==> src/rtl/multicycle_ctrl.sv <==
// multicycle_ctrl: FETCH/DECODE/EXEC/MEM/WB control FSM for the RV64 multi-cycle datapath (optional MEM_TIMEOUT_EN)
module multicycle_ctrl #(
  parameter int INST_W      = 32,
  parameter int CNT_W       = 32,
  parameter int TIMEOUT_CYC = 255
) (
  input  logic              i_clk,
  input  logic              i_rst,
  input  logic [INST_W-1:0] i_inst,
  input  logic              i_inst_valid,
  output logic              o_inst_req,
  output logic              o_ir_we,
  input  logic              i_zero,
  output logic              o_alu_src_imm,
  output logic [1:0]        o_alu_op,
  output logic              o_mem_rd,
  output logic              o_mem_wr,
  input  logic              i_mem_done,
  output logic              o_reg_we,
  output logic              o_wb_sel_mem,
  output logic              o_pc_we,
  output logic              o_pc_sel_br,
  output logic              o_halt,
  output logic              o_illegal,
  output logic              o_timeout,
  output logic [CNT_W-1:0]  o_inst_cnt
);
  typedef enum logic [2:0] {S_IDLE, S_FETCH, S_DECODE, S_EXEC, S_MEM, S_WB, S_HALT} state_t;
  localparam logic [6:0] OP_LD = 7'b0000011, OP_SD = 7'b0100011, OP_BR = 7'b1100011,
                         OP_ALUI = 7'b0010011, OP_ALUR = 7'b0110011;
  state_t           r_state;
  logic [6:0]       r_op;
  logic [2:0]       r_f3;
  logic             r_stop;
  logic             r_illegal;
  logic [CNT_W-1:0] r_cnt;
  logic w_ld, w_sd, w_br, w_alui, w_alur, w_legal, w_take, w_retire;
  assign w_ld     = r_op == OP_LD;
  assign w_sd     = r_op == OP_SD;
  assign w_br     = r_op == OP_BR;
  assign w_alui   = r_op == OP_ALUI;
  assign w_alur   = r_op == OP_ALUR;
  // only beq (000) and bne (001) are implemented among the branches
  assign w_legal  = w_ld | w_sd | w_alui | w_alur | (w_br & r_f3[2:1] == 2'b00);
  assign w_take   = r_f3[0] ? ~i_zero : i_zero;
  // an instruction retires exactly when the PC is updated
  assign w_retire = (r_state == S_EXEC & w_br) | (r_state == S_MEM & w_sd & i_mem_done) | r_state == S_WB;
`ifdef MEM_TIMEOUT_EN
  localparam int TW = $clog2(TIMEOUT_CYC + 1);
  localparam logic [TW-1:0] TO_LAST = TW'(TIMEOUT_CYC - 1);
  logic [TW-1:0] r_to;
  logic          r_timeout;
  assign o_timeout = r_timeout;
`else
  if (TIMEOUT_CYC < 1) begin : g_bad_timeout
    $error("TIMEOUT_CYC must be positive");
  end
  assign o_timeout = 1'b0;
`endif
  // state sequencing, opcode latch, sticky flags and retired-instruction count
  always_ff @(posedge i_clk) begin
    if (i_rst) begin
      r_state   <= S_IDLE;
      r_op      <= '0;
      r_f3      <= '0;
      r_stop    <= 1'b0;
      r_illegal <= 1'b0;
      r_cnt     <= '0;
`ifdef MEM_TIMEOUT_EN
      r_to      <= '0;
      r_timeout <= 1'b0;
`endif
    end else begin
      unique case (r_state)
        S_IDLE: r_state <= S_FETCH;
        S_FETCH: if (i_inst_valid) begin
          r_op    <= i_inst[6:0];
          r_f3    <= i_inst[14:12];
          r_stop  <= &i_inst;
          r_state <= S_DECODE;
        end
        S_DECODE: begin
          r_state <= (r_stop | ~w_legal) ? S_HALT : S_EXEC;
          if (~r_stop & ~w_legal) r_illegal <= 1'b1;
        end
        S_EXEC: begin
          r_state <= w_br ? S_FETCH : (w_ld | w_sd) ? S_MEM : S_WB;
`ifdef MEM_TIMEOUT_EN
          r_to    <= '0;
`endif
        end
        S_MEM: if (i_mem_done) r_state <= w_ld ? S_WB : S_FETCH;
`ifdef MEM_TIMEOUT_EN
        else if (r_to == TO_LAST) begin
          r_state   <= S_HALT;
          r_timeout <= 1'b1;
        end else r_to <= r_to + 1'b1;
`endif
        S_WB:   r_state <= S_FETCH;
        S_HALT: r_state <= S_HALT;
        default: r_state <= S_IDLE;
      endcase
      if (w_retire) r_cnt <= r_cnt + 1'b1;
    end
  end
  assign o_inst_req    = r_state == S_FETCH;
  assign o_ir_we       = r_state == S_FETCH & i_inst_valid;
  assign o_alu_src_imm = r_state == S_EXEC & (w_ld | w_sd | w_alui);
  assign o_alu_op      = r_state != S_EXEC ? 2'b00 : w_br ? 2'b01 : (w_alui | w_alur) ? 2'b10 : 2'b00;
  assign o_mem_rd      = r_state == S_MEM & w_ld;
  assign o_mem_wr      = r_state == S_MEM & w_sd;
  assign o_reg_we      = r_state == S_WB;
  assign o_wb_sel_mem  = r_state == S_WB & w_ld;
  assign o_pc_we       = w_retire;
  assign o_pc_sel_br   = r_state == S_EXEC & w_br & w_take;
  assign o_halt        = r_state == S_HALT;
  assign o_illegal     = r_illegal;
  assign o_inst_cnt    = r_cnt;
endmodule

==> config.mk <==
export PLATFORM = asap7
export DESIGN_NAME = multicycle_ctrl
export DESIGN_NICKNAME = d
export VERILOG_FILES = /design/src/rtl/multicycle_ctrl.sv
export SDC_FILE = /design/constraint.sdc
export NUM_CORES = 1
export LEC_CHECK = 0
export ABC_AREA = 0
export BUFFER_PORTS_ARGS = -buffer_cell BUFx2_ASAP7_75t_R
export CAP_MARGIN = 20
export CORE_ASPECT_RATIO = 1.5
export CORE_MARGIN = 1
export CORE_UTILIZATION = 53
export CORNER = BC
export CTS_CLUSTER_DIAMETER = 15
export DETAILED_ROUTE_END_ITERATION = 6
export HOLD_SLACK_MARGIN = 3.0
export PLACE_DENSITY = 0.82
export SYNTH_ARGS = -nofsm -noshare
export SYNTH_HDL_FRONTEND = slang
export SYNTH_SLANG_ARGS = --single-unit
==> constraint.sdc <==
# times in ps, capacitances in fF
create_clock -name i_clk -period 315 [get_ports i_clk]
set_clock_uncertainty 5 [all_clocks]
set_input_delay 63 -clock i_clk [delete_from_list [all_inputs] [get_ports i_clk]]
set_output_delay 63 -clock i_clk [all_outputs]
set_load 3 [all_outputs]
-- Word-level counts from Yosys, hierarchy flattened
Cells that the tools add are included.
- bits in registers: 47
- bits of input ports: 37
- output and inout port bits: 46
- word-level logic and storage cells: 60
- $add $sub $neg: 1
- equality and inequality tests: 14
- mux-type cells: 11
- bitwise operators: 21
- reductions and logical operators: 7
- operators by type and width (kind ; number):
    $add A32 B1 Y32 const B ; 1
    $reduce_and A32 Y1 ; 1
    $pmux W3 S6 ; 1
    $mux W3 ; 5
    $eq A7 B6 Y1 const B ; 2
    $and A1 B1 Y1 ; 10
    $eq A3 B3 Y1 const B ; 3
    $or A1 B1 Y1 ; 8
    $eq A7 B2 Y1 const B ; 1
    $eq A7 B5 Y1 const B ; 1
    $eq A7 B7 Y1 const B ; 1
    $eq A3 B2 Y1 const B ; 2
    $mux W2 ; 3
    $reduce_and A2 Y1 ; 3
    $ne A2 B2 Y1 const B ; 2
    $eq A3 B1 Y1 const B ; 1
    $logic_not A3 Y1 ; 1
    $ne A3 B2 Y1 const B ; 1
    $not A1 Y1 ; 3
    $logic_not A2 Y1 ; 1
    $mux W1 ; 2
    $reduce_or A2 Y1 ; 1

-- Depth between registers and ports, before layout
Gate-level depths: netlist of run 1.
- depth after elaboration: 9
- depth in mapped cells: 8
- gate-level depth less buffers: 7

-- Worst setup path before layout of run 1
No wires, ideal clock.
- path type: flip-flop to flip-flop
- from: reg r_cnt[8] (netlist: o_inst_cnt[8])
- to: reg r_cnt[28] (netlist: o_inst_cnt[28])
- setup time: 14.0 ps
- arrival time: 231.8 ps
- required time: 296.0 ps
- slack: 64.2 ps
- cell stages (with the launch flop): 8
- path buffers: 1
- period minus slack after synthesis: 250.8 ps
- cells stage by stage: DFFHQNx1 OR5x1 OR4x2 OR3x1 BUFx6f OR4x1 OR3x1 AOI21x1
- cells in the longest elaborated chain, start to end: 1
- ends and longest elaborated chain (item ; line ; RTL):
    from (decl) ; 36 ; logic [CNT_W-1:0] r_cnt;
    from (signal assigned) ; 103 ; if (w_retire) r_cnt <= r_cnt + 1'b1;
    $add A32 B1 Y32 ; 103 ;
Every way passes these cells.
A chain may end at the register's enable or synchronous reset.

-- Worst setup path after layout of run 1
- from: reg r_op[6]
- to: out o_pc_we
- cells in the longest elaborated chain, start to end: 5
- elaborated cells on any way between the ends: 7
- those cells by class: 2 x eq/ne; 5 x bitwise
- ends and longest elaborated chain (item ; line ; RTL):
    from (decl) ; 32 ; logic [6:0] r_op;
    from (signal assigned) ; 77 ; r_op <= i_inst[6:0];
    $eq A7 B6 Y1 ; 39 ; assign w_sd = r_op == OP_SD;
    $and A1 B1 Y1 (2 in a row) ; 47 ; assign w_retire = (r_state == S_EXEC & w_br) | (r_state == S_MEM & w_sd & i_mem_done) | r_state == S_WB;
    $or A1 B1 Y1 (*) (2 in a row) ; 47 ;
    to (decl) ; 21 ; output logic o_pc_we,
Mark *: on every way between the ends. The rest lies on a longest branch, timed or not.

==> impl_metrics.py, run 1 <==
metrics = {
    "outcome": {
        "status": "completed",
    },
    "synth": {
        "yosysUniqueCellTypes": 31,
        "ys_warn_count": 1,
        "ys_seq_elements": 47,
        "yosys.area_share.simple": 0.329,
        "yosys.area.top_type_share": 0.360,
        "postSynthCellCount": 317,
        "synth.area.top_cells": "DFFHQNx1 (36%), OR3x1 (7.1%), AND3x1 (6.2%)",
        "synth_comb_area_leader": "simple AND/OR/NAND/NOR gates",
        "yosysTopAreaCell": "DFFHQNx1",
        "synth-main-ff-cell": "DFFHQNx1",
        "ys_seq_area_frac": 0.360,
        "synth_fp_nets": 354,
        "synthAdderAreaFrac": 0,
        "synth-xor-area-share": 0.0253,
        "synth_area_per_cell_um2": 0.120,
        "synthArstFlopShare": 0,
        "synth-compound-area-share": 0.195,
        "syn_area_um2": 38.1,
    },
    "critical_path": {
        "worstSetupPathType": "flop to output pin",
        "worstReg2RegStart": "o_inst_cnt[8]",
        "rr_worst_depth": 6,
        "crit_family": "simple AND/OR/NAND/NOR gates",
        "worstSetupEndpointType": "output pin",
        "crit_fanout": 6,
        "start_kind": "flop",
        "crit_path_start": "r_op[6]",
        "r2r-end": "o_inst_cnt[28]",
        "crit_slowest_cell": "DFFHQNx1",
        "critPathMaxStageDelay_ps": 51,
        "cp_num_cells": 6,
        "worstPathArrival_ps": 239,
        "crit_chain": "NAND2x1, OR5x1, OR4x2, AND2x2, INVx1, BUFx2",
        "setup.worst_path.end": "o_pc_we",
        "cp.required_ps": 247,
        "regToRegSetupSlack_ps": 41,
        "cp_num_buf_inv": 2,
    },
    "floorplan": {
        "core_um2": 70.4,
        "die_h_um": 12.4,
        "rows": 38,
        "die_w_um": 8.92,
        "ioPinCount": 83,
        "die_area_um2": 110,
        "initial_core_util": 0.541,
    },
    "power": {
        "power_mw": 0.450,
        "power_density_mw_per_mm2": 9670,
        "p_leak_nw": 28.9,
        "peakVddDrop_uv": 2890,
    },
    "routing": {
        "first_pass_iters": 4,
        "wirelength_um": 800,
        "avgViaCountPerCell": 6.56,
        "wl_per_cell_um": 1.69,
        "ant_nets": 0,
        "route.vias.total": 3096,
        "drc_errors": 0,
        "drt_iter0_drc": 50,
    },
    "cts": {
        "numCtsBuffers": 5,
        "clock_path_buffers": 2,
        "h-tree-depth": 2,
        "hold_buffers": 0,
        "cts_tree": "built",
        "root_buffer": "BUFx2",
        "clkTransAtPathRegs_ps": 31,
        "cts.sinks": 47,
        "insertion_delay_ps": 43,
    },
    "min_path": {
        "hold_path.class": "input pin to flop",
    },
    "placement": {
        "place_area_um2": 45.5,
        "dp_hpwl_um": 638,
        "place_ws_ps": 50.7,
        "finalWeightedCongestion": 0.555,
        "portBuffers": 81,
    },
    "finish": {
        "postLayoutCellArea_um2": 46.6,
        "diodes": 0,
        "layout.nets": 433,
        "fin_util": 0.662,
        "syn2layout_area_growth_pct": 22.2,
        "drive_gt1_frac": 0.371,
    },
    "global_routing": {
        "overflow": 0,
        "grt_pass1_vias": 3016,
        "grt_pass1_wl_um": 1310,
        "grt_use_total": 0.0922,
        "grt_max_degree": 32,
    },
    "timing": {
        "min_period_over_period": 0.974,
        "finalMaxSlewViolations": 0,
        "worst_pin_slew_ps": 76.6,
        "finalCriticalPeriod_ps": 307,
        "hold_viol_final": 0,
        "max_freq_mhz": 3260,
        "setup_viol": 0,
        "slew_headroom": 0.760,
        "finalHoldWorstSlack_ps": 34.6,
        "layout_setup_ws_ps": 8.09,
    },
    "run": {
        "maxCapViolCount": 0,
    },
}
## through the flow
stage / instances / setup TNS [ps]
2_1_floorplan: 317 / 0
3_3_place_gp: 463 / 0
3_5_place_dp: 463 / 0
4_1_cts: 470 / 0
5_1_grt: 472 / -0.366
6_report: 472 / 0
## cells by family (layout without fill, tap and decap cells)
logic type,Yosys count,after routing
AOI/OAI and AO/OA,62,62
DFF,47,47
xor gates and xnor gates,6,6
buffers and inverters,66,145
other,1,1
and+or+nand+nor,135,135
## layout make-up
type	count	area (um2)
tap	76	2.22
clock inverter	1	0.0729
timing repair buffer	88	6.58
fill	412	23.8
sequential	47	13.7
clock buffer	6	0.802
multi-input combinational	203	20.9
tie	1	0.0437
inverter	50	2.19
## worst min path at each step
stage                              start              to  slack [ps]  depth (start not counted)
after floorplan           o_inst_cnt[31]  o_inst_cnt[31]          39                          2
after global placement    o_inst_cnt[31]  o_inst_cnt[31]          40                          2
after detailed placement       o_illegal       o_illegal          41                          2
after CTS                     i_inst[14]         r_f3[2]          34                          2
after global routing          i_inst[14]         r_f3[2]          32                          2
final                         i_inst[14]         r_f3[2]          35                          2
## what timing repair did
item / CTS / global route
gates resized for setup: 0 / 3
setup buffers: 0 / 2
endpoints found under the setup margin: 0 / 1
## cells in the final DEF (no fill, tap or decap), types with 3 or more instances in the layout
cell / Yosys / routed
AND2x2: 9 / 9
OR4x1: 15 / 14
AND3x1: 27 / 27
NAND2x1: 9 / 9
OR3x1: 31 / 31
BUFx3: 0 / 6
OA21x2: 5 / 5
OAI21x1: 18 / 18
AOI21x1: 7 / 7
XNOR2x2: 6 / 6
NOR2x1: 12 / 12
AND5x1: 3 / 3
OR2x2: 10 / 10
AND4x1: 10 / 10
INVx1: 50 / 50
OR5x1: 6 / 6
DFFHQNx1: 47 / 45
OA211x2: 12 / 12
AO21x1: 12 / 12
BUFx2: 15 / 86
## synth_stat cells (2+ instances only)
cell type  number
OR3x1          31
OA211x2        12
NOR2x1         12
AND5x1          3
AND2x2          9
OA21x2          5
OAI21x1        18
OR5x1           6
AND3x1         27
BUFx2          15
DFFHQNx1       47
XNOR2x2         6
INVx1          50
AO31x2          2
AOI21x1         7
NAND2x1         9
AO21x1         12
OR4x1          15
AND4x1         10
OR2x2          10
## report_power, final
part | switching (mW) | total, mW | internal, mW
registers | 0.00813 | 0.243 | 0.235
logic | 0.0334 | 0.0656 | 0.0321
clock network | 0.0755 | 0.141 | 0.0658
## registers in the layout, indices dropped and copies added (netlist names)
name,flops
r_stop,1
o_inst_cnt,32
o_illegal,1
r_state,3
r_op,7
r_f3,3
## layer usage
metal  vias up  wire (um)  track usage
M5           0         34       0.0343
M1        1261          -            -
M7           -          0            0
M2        1633        257        0.167
M4          35         84       0.0443
M6           0          0            0
M3         167        423        0.203
No activity file was read; power rests on OpenSTA's default activity.
==> inputs of run 2 (changes only) <==
ABC_CLOCK_PERIOD_IN_PS = 315   (was not set)
REMOVE_ABC_BUFFERS = 1   (was not set)
==> run 2 against run 1 <==
  * Register-to-register slack is essentially flat
  * Clock power grew 9%
  * Worst hold slack lost 1.8 ps
  * Sequential share of layout area shrank 0.15 points
  * Via count shrank 1.3%
  * Non-clock buffer count shrank 1
  * Sequential power is essentially flat
  * Routed wire length shrank 2.5%
  * Worst setup slack gained 3.7 ps
  * Die area is the same
  * Combinational power shrank 1%
  * Cell count is the same
  * Highest routed layer unchanged
==> impl_metrics.py, run 2 (synthesis gave the netlist of run 1 again) <==
metrics = {
    "routing": {
        "wl_per_cell_um": 1.65,
        "drc_errors": 0,
        "wl_m3_um": 409,
        "ant_nets": 0,
        "wl_m4_um": 84,
        "wl_m2_um": 256,
        "avgViaCountPerCell": 6.48,
        "drt_iter0_drc": 28,
        "wirelength_um": 780,
        "route.vias.total": 3057,
        "first_pass_iters": 4,
    },
    "global_routing": {
        "grt_pass1_vias": 3055,
        "grt_pass1_wl_um": 1300,
        "m2_usage": 0.160,
        "grt_use_total": 0.0920,
        "grt_max_degree": 23,
        "grt_most_used_layer": "M3",
        "overflow": 0,
        "m4_usage": 0.0530,
        "m3_usage": 0.202,
    },
    "critical_path": {
        "start_kind": "flop",
        "crit_path_start": "r_op[6]",
        "worstSetupEndpointType": "output pin",
        "worstReg2RegStart": "o_inst_cnt[6]",
        "crit_fanout": 6,
        "cp.required_ps": 247,
        "worstSetupPathType": "flop to output pin",
        "worstPathArrival_ps": 235,
    },
    "timing": {
        "min_period_over_period": 0.963,
        "max_freq_mhz": 3300,
        "finalHoldWorstSlack_ps": 32.8,
        "rsz0062_at_grt": "false",
        "worst_pin_slew_ps": 111,
        "finalCriticalPeriod_ps": 303,
        "slew_headroom": 0.654,
        "finalMaxSlewViolations": 0,
        "setup_tns_ps": 0,
        "setup_viol": 0,
        "hold_viol_final": 0,
    },
    "cts": {
        "cts_tree": "built",
        "h-tree-depth": 2,
        "cts.sinks": 47,
        "insertion_delay_ps": 44,
        "numCtsBuffers": 5,
        "root_buffer": "BUFx2",
        "clock_path_buffers": 2,
        "clkTransAtPathRegs_ps": 35,
    },
    "finish": {
        "syn2layout_area_growth_pct": 22.8,
        "drive_gt1_frac": 0.371,
        "diodes": 0,
        "final_cell_mix": "BUFx2 (86), INVx1 (50), DFFHQNx1 (45)",
        "fillCellCount": 406,
        "layout_commonest_cell": "BUFx2",
        "multi_input_area_um2": 20.9,
        "layout.nets": 432,
        "seqCellArea_um2": 13.7,
        "largest_register_ffs": 32,
        "fin_util": 0.665,
    },
    "floorplan": {
        "core_um2": 70.4,
        "ioPinCount": 83,
        "die_area_um2": 110,
        "rows": 38,
        "initial_core_util": 0.541,
        "die_h_um": 12.4,
        "die_w_um": 8.92,
    },
    "power": {
        "p_leak_nw": 28.9,
        "power_density_mw_per_mm2": 9860,
        "peakVddDrop_uv": 3280,
    },
    "placement": {
        "portBuffers": 81,
        "dp_hpwl_um": 631,
        "finalWeightedCongestion": 0.551,
    },
    "min_path": {
        "min-delay-start": "i_inst[13]",
        "hold_path.class": "input pin to flop",
    },
    "outcome": {
        "status": "completed",
    },
    "run": {
        "maxCapViolCount": 0,
    },
}
run 2: cell types whose count changed in the layout (fill, tap and decap cells not counted):
cell          previous run  this run
CKINVDCx5p33             0         1
BUFx3                    6         5
run 2: per-layer routing:
metal	share of wire	up-vias
M7	0	-
M6	0	0
M5	0.037	0
M4	0.11	39
M3	0.52	157
M2	0.33	1601
M1	-	1260
run 2: layout make-up:
type                    instances  area share
clock buffers                   6      0.0171
clock inverters                 2     0.00841
inverters                      50      0.0467
multi-input cells             203       0.447
flip-flops and latches         47       0.293
well taps                      76      0.0474
tie cells                       1    0.000935
repair buffers                 87       0.139
run 2: critical path: stages, from the launching register on:
cell and delay, ps:
DFFHQNx1 48, NAND2x1 11, OR5x1 37, OR4x2 40, AND2x2 19, INVx1 13
BUFx2 20
run 2: final timing paths:
path / slack, ps / cells past startpoint / to
max: 12 / 6 / o_pc_we
max reg2reg: 42 / 6 / o_inst_cnt[28]
min: 33 / 2 / r_f3[1]
min reg2reg: 42 / 2 / o_inst_cnt[31]
run 2: metrics by stage:
step	cell area, um2	instances	setup slack [ps]	power [mW]
CTS	46.6	470	1.13	0.460
finish	46.8	472	11.8	0.461
detailed placement	45.4	462	50.8	0.315
global route	46.8	472	2.16	0.473
floorplan	36.9	301	35.0	0.292
global placement	45.4	462	53.3	0.315
run 2: power breakdown:
| part | leakage (nW) | switching [mW] | internal (mW) |
|---|---|---|---|
| registers | 7.80 | 0.00809 | 0.235 |
| clock network | 0.817 | 0.0834 | 0.0696 |
| logic | 20.3 | 0.0332 | 0.0316 |
run 2: repair_timing:
| item | CTS | global route |
|---|---|---|
| resized for setup | 0 | 3 |
| hold endpoints to repair | 0 | 0 |
| setup buffers | 0 | 2 |
| endpoints found under the setup margin | 0 | 1 |
| hold buffers | 0 | 0 |
==> inputs of run 3 (changes only) <==
BUFFER_PORTS_ARGS = -buffer_cell BUFx4_ASAP7_75t_R   (was -buffer_cell BUFx2_ASAP7_75t_R)
HOLD_SLACK_MARGIN = not set   (was 3.0)
SETUP_SLACK_MARGIN = 15.0   (was not set)
==> run 3 against run 2 <==
  * Maximum frequency is 6.2% higher
  * Clock-buffer cell count grew 1
  * Routed wire length is 2.3% higher
  * Clock power increased by 26%
  * Via count fell by 0.82%
  * Register-to-register slack about the same
  * Non-clock buffer count up 5
  * Design area is 6.2% higher
  * Cell count rose by 1.1%
  * Highest routed layer unchanged
==> impl_metrics.py, run 3 (synthesis gave the netlist of run 1 again) <==
metrics = {
    "outcome": {
        "status": "completed",
    },
    "finish": {
        "fin_cells": 477,
        "diodes": 0,
        "final_cell_mix": "BUFx4 (81), INVx1 (49), DFFHQNx1 (45)",
        "largest_register_ffs": 32,
        "drive_gt1_frac": 0.382,
        "layout.nets": 437,
        "fillCellCount": 360,
        "postLayoutCellArea_um2": 49.7,
        "layout_commonest_cell": "BUFx4",
        "syn2layout_area_growth_pct": 30.5,
    },
    "power": {
        "swShare": 0.245,
        "seqPwrFrac": 0.473,
        "clkPwrFrac": 0.377,
        "power_density_mw_per_mm2": 10300,
        "pwr-share-comb": 0.150,
        "p_leak_nw": 32.8,
        "p_int_mw": 0.386,
        "peakVddDrop_uv": 4560,
        "p_sw_mw": 0.125,
    },
    "cts": {
        "root_buffer": "BUFx2",
        "cts_tree": "built",
        "numCtsBuffers": 5,
        "h-tree-depth": 2,
        "cts.sinks": 47,
        "clkTransAtPathRegs_ps": 36,
        "clock_path_buffers": 2,
        "insertion_delay_ps": 44,
        "hold_buffers": 0,
    },
    "critical_path": {
        "start_kind": "flop",
        "cp.required_ps": 247,
        "worstSetupPathType": "flop to output pin",
        "worstSetupEndpointType": "output pin",
        "rr_worst_depth": 6,
        "worstPathArrival_ps": 218,
        "crit_fanout": 5,
    },
    "run": {
        "maxCapViolCount": 0,
    },
    "min_path": {
        "hold_path.class": "input pin to flop",
        "hold_depth": 2,
    },
    "placement": {
        "placed_cells": 462,
        "portBuffers": 81,
        "dp_hpwl_um": 641,
        "finalWeightedCongestion": 0.546,
        "place_area_um2": 47.7,
        "place_ws_ps": 48.7,
    },
    "global_routing": {
        "grt_max_degree": 26,
        "overflow": 0,
        "grt_pass1_vias": 3088,
        "grt_use_total": 0.0915,
        "grt_pass1_wl_um": 1310,
    },
    "timing": {
        "min_period_over_period": 0.907,
        "worst_pin_slew_ps": 77.1,
        "max_freq_mhz": 3500,
        "rsz0062_at_grt": "false",
        "layout_setup_ws_ps": 29.4,
        "finalCriticalPeriod_ps": 286,
        "setup_viol": 0,
        "setup_tns_ps": 0,
        "finalMaxSlewViolations": 0,
        "slew_headroom": 0.759,
        "hold_viol_final": 0,
    },
    "floorplan": {
        "die_h_um": 12.4,
        "die_area_um2": 110,
        "core_um2": 70.4,
        "ioPinCount": 83,
        "die_w_um": 8.92,
        "rows": 38,
        "initial_core_util": 0.541,
    },
    "routing": {
        "wirelength_um": 798,
        "route.vias.total": 3032,
        "drc_errors": 0,
        "wl_per_cell_um": 1.67,
        "avgViaCountPerCell": 6.36,
        "ant_nets": 0,
        "drt_iter0_drc": 58,
        "first_pass_iters": 3,
    },
}
## run 3: final timing paths
path,startpoint,to,slack (ps)
worst min register to register,o_inst_cnt[31],o_inst_cnt[31],42
worst max register to register,o_inst_cnt[6],o_inst_cnt[28],41
worst max-delay path,r_op[6],o_pc_we,29
worst min-delay path,i_rst,r_state[1],31
## run 3: area by class of cell
type / instances / area (um2) / area share
Clock buffer: 7 / 1.24 / 0.0249
Clock inverter: 1 / 0.117 / 0.00235
Inverter: 50 / 2.20 / 0.0443
Multi-Input combinational cell: 203 / 20.9 / 0.421
Sequential cell: 47 / 13.7 / 0.276
Tap cell: 76 / 2.22 / 0.0446
Tie cell: 1 / 0.0437 / 0.000880
Timing Repair Buffer: 92 / 9.23 / 0.186
## run 3: repair_timing
| action | in CTS | in global routing |
|---|---|---|
| setup endpoints to repair | 1 | 1 |
| resized for setup | 3 | 1 |
| setup buffers | 5 | 2 |
| pin swaps | 1 | 0 |
## run 3: power by group through the flow
stage / combinational [mW] / clock, mW / sequential, mW
after floorplan: 0.0411 / 0 / 0.251
after global placement: 0.0698 / 0 / 0.252
after detailed placement: 0.0701 / 0 / 0.252
after CTS: 0.0758 / 0.194 / 0.242
after global routing: 0.0799 / 0.200 / 0.242
final: 0.0768 / 0.193 / 0.242
## run 3: per-layer routing
layer / share of wire / track usage / routed length, um / vias to the layer above
M7: 0 / 0 / 0 / -
M6: 0 / 0 / 0 / 0
M5: 0.036 / 0.0297 / 29 / 0
M4: 0.11 / 0.0560 / 89 / 39
M3: 0.54 / 0.208 / 429 / 151
M2: 0.31 / 0.150 / 250 / 1572
M1: - / - / - / 1270
## run 3: through the flow
stage	power, mW	hold WS, ps	utilization
floorplan	0.292	39.0	-
global placement	0.322	40.1	0.678
detailed placement	0.323	40.4	0.678
CTS	0.511	31.6	0.704
global route	0.523	30.6	0.707
finish	0.512	31.4	0.707
## run 3: worst max-delay path, cell delays in order, from the launching register on
cell and delay (ps):
DFFHQNx1 46, NAND2x1 11, OR5x1 37, OR4x2 32, AND2x2 17, INVx2 9
BUFx4 21
